[config.mk]
export PLATFORM = ihp-sg13g2
export DESIGN_NAME = spi_mnrch_param
export DESIGN_NICKNAME = d
export VERILOG_FILES = /design/src/rtl/spi_pkg.sv /design/src/rtl/spi_sclk_gen.sv /design/src/rtl/spi_mnrch_param.sv
export SDC_FILE = /design/constraint.sdc
export NUM_CORES = 1
export LEC_CHECK = 0
export BUFFER_PORTS_ARGS = -buffer_cell sg13g2_buf_2
export CAP_MARGIN = 15
export CORE_ASPECT_RATIO = 0.6
export CORE_MARGIN = 25
export CORE_UTILIZATION = 30
export DETAILED_ROUTE_END_ITERATION = 10
export PLACE_DENSITY = 0.5
export SETUP_SLACK_MARGIN = 0.3
export SLEW_MARGIN = 5
export SYNTH_ARGS = -nofsm -noshare
export SYNTH_HDL_FRONTEND = slang
export SYNTH_SLANG_ARGS = --single-unit
[constraint.sdc]
create_clock -name clk -period 1.1 [get_ports clk]
set_input_delay 0 -clock clk [delete_from_list [all_inputs] [get_ports clk]]
set_output_delay 0 -clock clk [all_outputs]
set_load 0.01 [all_outputs]
[src/rtl/spi_pkg.sv]
// Shared types and helpers for the parametrised SPI monarch.
// Holds the FSM state type and the divider reload value.
package spi_pkg;

  typedef enum logic [1:0] {
    IDLE,
    F_PORCH,
    ACTIVE,
    B_PORCH
  } spi_state_t;

  // SCLK divider reload value: three quarters of the period, minus one.
  function automatic int unsigned ld_val(input int unsigned div_w);
    return (32'd1 << div_w) - (32'd1 << (div_w - 2)) - 32'd1;
  endfunction

endpackage

[src/rtl/spi_sclk_gen.sv]
// SCLK divider for the SPI monarch.
// Produces SCLK, the MISO sample strobe and the shift strobe.
module spi_sclk_gen
  import spi_pkg::*;
#(
  parameter int DIV_W = 4
) (
  input  logic clk,
  input  logic rst_n,
  input  logic ld,
  output logic sclk,
  output logic smpl,
  output logic shft_pt
);

  localparam logic [DIV_W-1:0] LD_VAL =
    DIV_W'(ld_val(DIV_W));
  localparam logic [DIV_W-1:0] SMPL_VAL =
    DIV_W'((1 << (DIV_W - 1)) - 1);

  logic [DIV_W-1:0] div_q;
  logic [DIV_W-1:0] div_d;

  // Park at the reload value when idle, otherwise free-run.
  always_comb begin
    div_d = ld ? LD_VAL : div_q + DIV_W'(1);
  end

  // Divider register; reset leaves SCLK high.
  always_ff @(posedge clk or negedge rst_n) begin
    if (!rst_n) div_q <= LD_VAL;
    else        div_q <= div_d;
  end

  assign sclk    = div_q[DIV_W-1];
  assign smpl    = (div_q == SMPL_VAL);
  assign shft_pt = &div_q;

endmodule

[src/rtl/spi_mnrch_param.sv]
// Parametrised SPI monarch, mode 3, multi-slave, burst capable.
// FSM, shift register, bit counter and SS/done flops live here.
module spi_mnrch_param
  import spi_pkg::*;
#(
  parameter int DATA_W = 16,
  parameter int DIV_W  = 4,
  parameter int NUM_SS = 1,
  parameter int SEL_W  = (NUM_SS > 1) ? $clog2(NUM_SS) : 1
) (
  input  logic              clk,
  input  logic              rst_n,
  input  logic              wrt,
  input  logic [DATA_W-1:0] wt_data,
  input  logic [SEL_W-1:0]  ss_sel,
  input  logic              hold,
  input  logic              ss_rel,
  output logic [NUM_SS-1:0] SS_n,
  output logic              SCLK,
  output logic              MOSI,
  input  logic              MISO,
  output logic              done,
  output logic              busy,
  output logic [DATA_W-1:0] rd_data
);

  localparam int CNT_W = $clog2(DATA_W) + 1;
  localparam logic [CNT_W-1:0] LAST = CNT_W'(DATA_W - 1);

  spi_state_t        state_q, state_d;
  logic [DATA_W-1:0] sr_q, sr_d;
  logic [CNT_W-1:0]  cnt_q, cnt_d;
  logic [NUM_SS-1:0] ss_n_q, ss_n_d;
  logic              hold_q, hold_d;
  logic              miso_smpl_q, miso_smpl_d;
  logic              done_q, done_d;
  logic              sclk_ld;
  logic              smpl;
  logic              shft_pt;
  logic              set_done;
  logic              shft;

  // Out-of-range indices drive no select low.
  function automatic logic [NUM_SS-1:0] sel_n(
    input logic [SEL_W-1:0] s
  );
    logic [NUM_SS-1:0] v;
    v = '1;
    for (int i = 0; i < NUM_SS; i++)
      if (int'(s) == i) v[i] = 1'b0;
    return v;
  endfunction

  assign sclk_ld = (state_q == IDLE) || set_done;

  spi_sclk_gen #(
    .DIV_W(DIV_W)
  ) u_sclk_gen (
    .clk    (clk),
    .rst_n  (rst_n),
    .ld     (sclk_ld),
    .sclk   (SCLK),
    .smpl   (smpl),
    .shft_pt(shft_pt)
  );

  // Transfer FSM with shift, count and slave-select next state.
  always_comb begin
    state_d     = state_q;
    sr_d        = sr_q;
    cnt_d       = cnt_q;
    ss_n_d      = ss_n_q;
    hold_d      = hold_q;
    set_done    = 1'b0;
    shft        = 1'b0;
    miso_smpl_d = smpl ? MISO : miso_smpl_q;
    unique case (state_q)
      IDLE: begin
        if (wrt) begin
          sr_d    = wt_data;
          cnt_d   = '0;
          hold_d  = hold;
          ss_n_d  = sel_n(ss_sel);
          state_d = F_PORCH;
        end else if (ss_rel) begin
          ss_n_d = '1;
        end
      end
      F_PORCH: begin
        if (smpl) state_d = ACTIVE;
      end
      ACTIVE: begin
        if (cnt_q == LAST) state_d = B_PORCH;
        else if (shft_pt)  shft    = 1'b1;
      end
      B_PORCH: begin
        if (shft_pt) begin
          shft     = 1'b1;
          set_done = 1'b1;
          state_d  = IDLE;
          if (!hold_q) ss_n_d = '1;
        end
      end
      default: state_d = IDLE;
    endcase
    if (shft) begin
      sr_d  = {sr_q[DATA_W-2:0], miso_smpl_q};
      cnt_d = cnt_q + CNT_W'(1);
    end
    done_d = set_done;
  end

  // State and datapath registers; reset aborts any transfer.
  always_ff @(posedge clk or negedge rst_n) begin
    if (!rst_n) begin
      state_q     <= IDLE;
      sr_q        <= '0;
      cnt_q       <= '0;
      ss_n_q      <= '1;
      hold_q      <= 1'b0;
      miso_smpl_q <= 1'b0;
      done_q      <= 1'b0;
    end else begin
      state_q     <= state_d;
      sr_q        <= sr_d;
      cnt_q       <= cnt_d;
      ss_n_q      <= ss_n_d;
      hold_q      <= hold_d;
      miso_smpl_q <= miso_smpl_d;
      done_q      <= done_d;
    end
  end

  assign SS_n    = ss_n_q;
  assign MOSI    = sr_q[DATA_W-1];
  assign done    = done_q;
  assign busy    = (state_q != IDLE);
  assign rd_data = sr_q;

endmodule

# Word-level counts from Yosys, hierarchy flattened
# Index checks and enable logic that the tools add are counted.
dict set report op_classes {
  addsub 2
  mux 22
  eq_ne 11
  reduce_logical 11
}
# cell n
set op_table {}
lappend op_table {{2-to-1 mux 16 bit} 3}
lappend op_table {{2-to-1 mux 5 bit} 3}
lappend op_table {{AND reduction 4 bit} 3}
lappend op_table {{inequality test 2 bit (second input constant)} 5}
lappend op_table {{2-to-1 mux 1 bit} 8}
lappend op_table {{2-to-1 mux 2 bit} 4}
lappend op_table {{case mux 2 bit (4 select lines)} 1}
lappend op_table {{nonzero test 2 bit} 4}
lappend op_table {{adder 5 x 1 -> 5 bit (second input constant)} 1}
lappend op_table {{== test 5 x 4 -> 1 bit (second input constant)} 1}
lappend op_table {{adder 4 x 1 -> 4 bit (second input constant)} 1}
lappend op_table {{== test 2 bit (second input constant)} 2}
lappend op_table {{== test 4 x 3 -> 1 bit (second input constant)} 1}
lappend op_table {{2-to-1 mux 4 bit} 1}
lappend op_table {{case mux 1 bit (2 select lines)} 2}
lappend op_table {{AND reduction 2 bit} 2}
lappend op_table {{inequality test 3 bit (second input constant)} 1}
lappend op_table {{== test 2 x 1 -> 1 bit (second input constant)} 1}
lappend op_table {{logical NOT 2 bit} 1}
lappend op_table {{logical OR 1 bit} 1}
dict set report totals {
  output_inout_bits 21
  register_bits 31
  wordCells 54
  input_bits 23
}

# Longest topological paths before layout
# Gate-level depths: netlist of the first run.
dict set report depth {
  ltp_word 6
  mapped_depth 6
  depth_no_buf 4
}

# Cells and area by module
# A second synthesis of the first run with hierarchy kept.
dict set report hier_totals {
  cells_unflattened 130
  area_unflattened_um2 2948.4
}
# module instances area_each_um2 seq_area_each_um2 cells_per_inst
set by_module_without_submodules {}
lappend by_module_without_submodules {spi_mnrch_param 1 2627.3 1322.7 113}
lappend by_module_without_submodules {spi_sclk_gen 1 321.1 196.0 17}

# Worst setup path before layout of the first run
# No wires, ideal clock.
dict set report synth_timing {
  kind {flip-flop to flip-flop}
  startpoint {register cnt_q[0]}
  endpoint {register sr_q[9], in the netlist rd_data[9]}
  required_ps 981
  arrival_ps 837
  stages_incl_launch_ff 6
  path_slack_ps 144
  synth_period_minus_slack_ps 956
  setup_ps 119
  path_cell_list {dfrbpq_1 -> nand2_2 -> nor4_2 -> buf_8 -> o21ai_1 -> nand3_1}
}
dict set report synth_via {
  elab_chain_cells 5
  elab_cells_between_ends 7
  classes_between {1 x eq/ne; 3 x mux; 3 x reduce/logical}
}
# item line
set synth_rtl {}
lappend synth_rtl {{from (decl)} spi_mnrch_param.sv:32} ;# logic [CNT_W-1:0] cnt_q, cnt_d;
lappend synth_rtl {{from (signal assigned)} spi_mnrch_param.sv:126} ;# cnt_q <= cnt_d;
lappend synth_rtl {{== test 5 x 4 -> 1 bit *} spi_mnrch_param.sv:93} ;# if (cnt_q == LAST) state_d = B_PORCH;
lappend synth_rtl {{2-to-1 mux 1 bit *} spi_mnrch_param.sv:93}
lappend synth_rtl {{case mux 1 bit (2 select lines) *} spi_mnrch_param.sv:77} ;# unique case (state_q)
lappend synth_rtl {{nonzero test 2 bit (no source line)} -}
lappend synth_rtl {{AND reduction 2 bit (no source line)} -}
lappend synth_rtl {{to (signal assigned)} spi_mnrch_param.sv:125} ;# sr_q <= sr_d;
lappend synth_rtl {{to (decl)} spi_mnrch_param.sv:31} ;# logic [DATA_W-1:0] sr_q, sr_d;
# Every way passes the cells marked *; elsewhere a longest branch is shown, timed or not.
# A chain may end at the register's enable or synchronous reset.

# Worst setup path after layout of the first run
dict set report layout_timing {
  startpoint {register cnt_q[2]}
  endpoint {register sr_q[6], in the netlist rd_data[6]}
}
# Same word-level chain as after synthesis.

==> flow_metrics.tcl, run 1 <==
set metrics [dict create \
    status "finished, final reports clean" \
    max_freq_mhz 1020 \
    place.gp.congestion 0.503 \
    critical_path.top_delay_family "simple AND/OR/NAND/NOR gates" \
    synth_area_leader_cell "dfrbpq_1" \
    h-tree-depth 3 \
    grt_setup_unrepaired "true" \
    ant_nets 0 \
    diodes 0 \
    vias 1727 \
    vias_per_cell 5.33 \
    core-area_sq_um 9830 \
    die_y_um 128 \
    die_w_um 181 \
    synthTopCellsByArea "dfrbpq_1 49%, nand3_1 10%, a21oi_1 5.0%, nand2_1 4.7%, o21ai_1 4.7%" \
    grt-ovfl-total 0 \
    tap-cell-count 0 \
    syn_area_sq_um 3080 \
    wl_um 7790 \
    finClkSkew_ns 0.00944 \
    route.metal4.wl_um 93 \
    final_cell_mix "55 x buf_2, 49 x buf_1, 34 x nand3_1" \
    p_per_area_nw_per_um2 1020 \
    fin_cells 324 \
    finalHoldViolations 0 \
    critPathBufInv 2 \
    crit_arrival_ns 1.09 \
    clk_pin_slew_ns 0.04 \
    hpwlAfterDp_um 5540 \
    root_buffer "buf_4" \
    min_period_ns 0.985 \
    grt_pass1_vias 1825 \
    ys_warn_count 1 \
    finalSetupViolCount 0 \
    slew_headroom_pct 90.5 \
    required_ns 1.21 \
    synthCells 196 \
    cts_sinks 31 \
    wirelength_metal2_um 3680 \
    fillers 617 \
    drtIter0Drc 61 \
    setup_slack_ns 0.115 \
    critPathLaunchType "register" \
    wl_metal3_um 4020 \
    fin_hold_ws_ns 0.0202 \
    crit_chain "nand2_2 > or4_1 > buf_4 > buf_2 > nand3_1 > nand3_1" \
    die_area_sq_um 23200 \
    grt_antenna_before_repair 0 \
    grtUsageTotal_pct 4.48 \
    synth_top_area_share_pct 49.3 \
    cts_buffers 9 \
    finalCritPeriodShare_pct 89.6 \
    postSynthAreaPerCell_sq_um 15.7 \
    cpMostUsedCell "nand3_1" \
    end_kind "register" \
    drv_fanout 0 \
    cpMaxStageDelayCell "or4_1" \
    post-route-drc-count 0 \
    ir_drop_uv 14600 \
    grt_max_degree 9 \
    cap_violations 0 \
    start_util_pct 31.3 \
    syn-num-nets 219 \
    drive_gt1_share_pct 30.6 \
    worstPathMaxFanout 5 \
    clk_path_buf_depth 2 \
    drv_slew 0 \
    r2r_setup_slack_ns 0.11 \
    area_growth_pct 44.1 \
    leakage_nw 363 \
    ys_ff_latch 31 \
    grt_pass1_wl_um 11500 \
    tritoncts "built" \
    layout_commonest_cell "buf_2" \
    firstDrtPassIters 4 \
    hold_class "input pin to asynchronous set/reset pin" \
    p_total_w 0.00454 \
    worst_path_largest_cell_delay_ns 0.24 \
    seq_area_frac_synth_pct 49.3 \
    portBuffers 43 \
    crit_type "register to register" \
    clkLatencyLatePin_ns 0.23 \
    placed_cells 251 \
    worst_pin_slew_ns 0.237 \
    routedWlPerCell_um 24.0 \
    nets 342 \
    pin_count 44 \
    yosysUniqueCellTypes 28 \
    preCtsSetupSlack_ns 0.0909 \
    fin_setup_tns_ns 0 \
    rows 20 \
]
## final timing paths
kind	from	to	cells past startpoint
setup / recovery	cnt_q[2]$_DFFE_PN0P_	rd_data[6]$_DFFE_PN0P_	6
max in group asynchronous	rst_n	u_sclk_gen.div_q[1]$_DFF_PN1_	2
min in group clk	wrt	state_q[0]$_DFFE_PN0P_	3
hold reg to reg	u_sclk_gen.div_q[3]$_DFF_PN1_	u_sclk_gen.div_q[3]$_DFF_PN1_	2
setup reg to reg	cnt_q[2]$_DFFE_PN0P_	rd_data[6]$_DFFE_PN0P_	6
hold / removal	rst_n	rd_data[3]$_DFFE_PN0P_	1
## final cells by class
class / count / area (sq um) / share of cell area [%]
clock buffer: 15 / 174 / 3.92
clock inverter: 1 / 5.44 / 0.123
inverter: 19 / 107 / 2.41
multi-input combinational: 131 / 1300 / 29.4
sequential: 31 / 1530 / 34.6
timing repair buffer: 127 / 1310 / 29.6
## metal layers
layer / track usage, % / part of all wire [%]
Metal2: 9.43 / 47
Metal3: 8.57 / 52
Metal4: 0 / 1.2
Metal5: 0 / 0
## Yosys cell counts
cell type and instances:
buf_4 4, nand3_1 34, a21oi_2 1, a21oi_1 17, xor2_1 3, a21o_1 3, a221oi_1 2, and4_1 1
nor2b_1 5, or4_1 1, and2_1 5, nand2_1 20, or2_1 2, nor2_1 5, buf_2 3, inv_1 19
nand4_1 1, o21ai_1 16, nor4_2 1, buf_1 6, nor3_1 3, mux2_1 5, dfrbpq_1 31, buf_8 2
nor2_2 2, nand2_2 1, xnor2_1 2, nor3_2 1
## repair_timing
action                                 CTS  global route
resized for setup                       22            13
endpoints found under the hold margin   19             0
setup buffers                           25            13
setup endpoints to repair               32            31
hold buffers                            19             0
pin swaps                               22            17
cloned                                   0             0
## power breakdown
part	switching, W	internal, W	total [W]
sequential	0.000224	0.00220	0.00243
clock	0.000309	0.000363	0.000672
combinational	0.000703	0.000739	0.00144
## stage by stage
stage,util [%],instance area (sq um)
final,45.1,4440
after global routing,45.1,4440
after CTS,43.4,4270
after detailed placement,35.8,3530
after global placement,35.8,3530
after floorplan,-,3150
## logic make-up after synthesis
logic type             after synthesis  synth area share [%]
AND/OR/NAND/NOR                     82                  23.9
multiplexers                         5                  2.95
flip-flops                          31                  49.3
AO/OA/AOI/OAI                       39                  12.4
buffers and inverters               34                  9.07
XOR/XNOR                             5                  2.36
## sequential cells by signal (all words and copies together) (netlist names)
register / count
cnt_q: 5
SS_n: 1
rd_data: 16
done: 1
u_sclk_gen.div_q: 4
state_q: 2
hold_q: 1
miso_smpl_q: 1
Power figures use the tool's default switching activity.
==> run 2: changes to the inputs <==
==> constraint.sdc (replaced) <==
create_clock -name clk -period 1.1 [get_ports clk]
set_input_delay 0 -clock clk [delete_from_list [all_inputs] [get_ports clk]]
set_output_delay 0 -clock clk [all_outputs]
set_load 0.1 [all_outputs]
==> run 2 against run 1 <==
Compared with the run above: setup slack improved by 0.027 ns; worst hold slack lost 0.0049 ns; design area is 2.3% higher; sequential share of layout area is 0.79 points lower; critical endpoint is now state_q[0]$_DFFE_PN0P_; via count decreased by 3.4%; die area stayed put; combinational power grew 82%; final cell count down 4.6%.
==> flow_metrics.tcl, run 2 (synthesized netlist as in run 1, its figures left out) <==
set metrics [dict create \
    status "finished, final reports clean" \
    worst_pin_slew_ns 0.253 \
    ff2ff_path_depth 5 \
    h-tree-depth 3 \
    vias 1669 \
    tritoncts "built" \
    route.metal4.wl_um 59 \
    finalHoldViolations 0 \
    die_w_um 181 \
    hpwlAfterDp_um 5410 \
    core-area_sq_um 9830 \
    root_buffer "buf_4" \
    cts_buffers 9 \
    worst_path_largest_cell_delay_ns 0.21 \
    drv_slew 0 \
    cts_sinks 31 \
    leakage_nw 365 \
    start_util_pct 31.3 \
    die_y_um 128 \
    clk_path_buf_depth 2 \
    crit_type "register to register" \
    finClkSkew_ns 0.00509 \
    clk_pin_slew_ns 0.04 \
    worstPathMaxFanout 6 \
    area_growth_pct 47.5 \
    r2r_setup_slack_ns 0.14 \
    grt_pass1_vias 1752 \
    wl_um 7510 \
    rows 20 \
    finalCritPeriodShare_pct 87.1 \
    ant_nets 0 \
    ir_drop_uv 12300 \
    clkLatencyLatePin_ns 0.23 \
    tap-cell-count 0 \
    crit_chain "nand2_2 > or4_1 > buf_8 > and2_1 > a221oi_1" \
    wirelength_metal2_um 3600 \
    slew_headroom_pct 89.9 \
    fin_setup_tns_ns 0 \
    pin_count 44 \
    final_cell_mix "46 x buf_2, 35 x buf_1, 34 x nand3_1" \
    finalSetupViolCount 0 \
    cap_violations 0 \
    post-route-drc-count 0 \
    fin_hold_ws_ns 0.0154 \
    max_freq_mhz 1040 \
    required_ns 1.18 \
    drtIter0Drc 71 \
    drive_gt1_share_pct 32.7 \
    vias_per_cell 5.40 \
    p_per_area_nw_per_um2 1260 \
    regArea_sq_um 1530 \
    diodes 0 \
    wl_metal3_um 3850 \
    min_period_ns 0.958 \
    worstReg2RegEnd "state_q[0]$_DFFE_PN0P_" \
    firstDrtPassIters 4 \
    reg2reg_from "cnt_q[2]$_DFFE_PN0P_" \
    cpMaxStageDelayCell "or4_1" \
    place.gp.congestion 0.505 \
    fillers 596 \
    grt_max_degree 9 \
    hold_class "input pin to asynchronous set/reset pin" \
    routedWlPerCell_um 24.3 \
    grt_antenna_before_repair 0 \
    crit_arrival_ns 1.04 \
    largest_reg_flops 16 \
    portBuffers 43 \
    nets 327 \
    end_kind "register" \
    critPathLaunchType "register" \
    endpoint "state_q[0]$_DFFE_PN0P_" \
    grt_setup_unrepaired "true" \
    die_area_sq_um 23200 \
    critPathLaunch "cnt_q[2]$_DFFE_PN0P_" \
    drv_fanout 0 \
    grt_pass1_wl_um 11200 \
    multi_input_area_sq_um 1320 \
    grtUsageTotal_pct 4.41 \
    grt-ovfl-total 0 \
    layout_commonest_cell "buf_2" \
]
## run 2: cell count changes in the layout (fill, tap and decap cells not counted)
cell,change
buf_1,-14
buf_2,-9
buf_8,+4
buf_16,+3
inv_2,-2
inv_8,+2
nor3_1,-2
nor3_2,+2
a21oi_1,-1
a21oi_2,+1
buf_4,+1
## run 2: metrics by stage
stage / total power [W] / cell area [sq um] / util (%) / worst slack (ns) / cells
floorplan: 0.00426 / 3180 / - / 0.144 / 196
global placement: 0.00475 / 3560 / 36.2 / 0.0499 / 252
detailed placement: 0.00477 / 3560 / 36.2 / 0.0271 / 252
CTS: 0.00563 / 4380 / 44.5 / 0.171 / 301
global route: 0.00600 / 4540 / 46.2 / 0.0665 / 309
finish: 0.00573 / 4540 / 46.2 / 0.142 / 309
## run 2: cell type report
class	count	share of cell area, %
flip-flops and latches	31	33.8
repair buffers	112	30.2
multi-input cells	131	29.2
inverters	19	2.84
clock inverters	1	0.120
clock buffers	15	3.84
## run 2: critical path: cells and delay by family (launching register included)
family	cells	cell delay, ns
buffers and inverters	1	0.10
and+or+nand+nor	3	0.37
AOI/OAI and AO/OA	1	0.15
DFF	1	0.19
## run 2: how the worst min path moves through the flow
stage                            from                 endpoint  slack [ns]
after floorplan                 rst_n         SS_n$_DFFE_PN1P_         0.1
after global placement    wt_data[15]  rd_data[15]$_DFFE_PN0P_        0.19
after detailed placement   wt_data[2]   rd_data[2]$_DFFE_PN0P_        0.19
after CTS                       rst_n   rd_data[3]$_DFFE_PN0P_        0.01
after global routing            rst_n   rd_data[3]$_DFFE_PN0P_       0.005
final                           rst_n   rd_data[3]$_DFFE_PN0P_        0.02
## run 2: where the power goes
group | internal (W) | switching, W
combinational | 0.000833 | 0.00179
clock | 0.000363 | 0.000293
sequential | 0.00220 | 0.000242
total | 0.00340 | 0.00233
## run 2: per-layer routing
| layer | vias up | GRT usage (%) | share of wire [%] |
|---|---|---|---|
| Metal1 | 909 | - | - |
| Metal3 | 17 | 8.22 | 51 |
| Metal2 | 743 | 9.55 | 48 |
| Metal4 | 0 | 0 | 0.79 |
| Metal5 | - | 0 | 0 |
## run 2: what timing repair did
item                                    4_1_cts  5_1_grt
setup buffers                                14        8
gates cloned                                  0        0
resized for setup                            36       15
hold buffers                                 19        0
hold endpoints to repair                     19        0
endpoints found under the setup margin       31       31
pin swaps                                    20       14
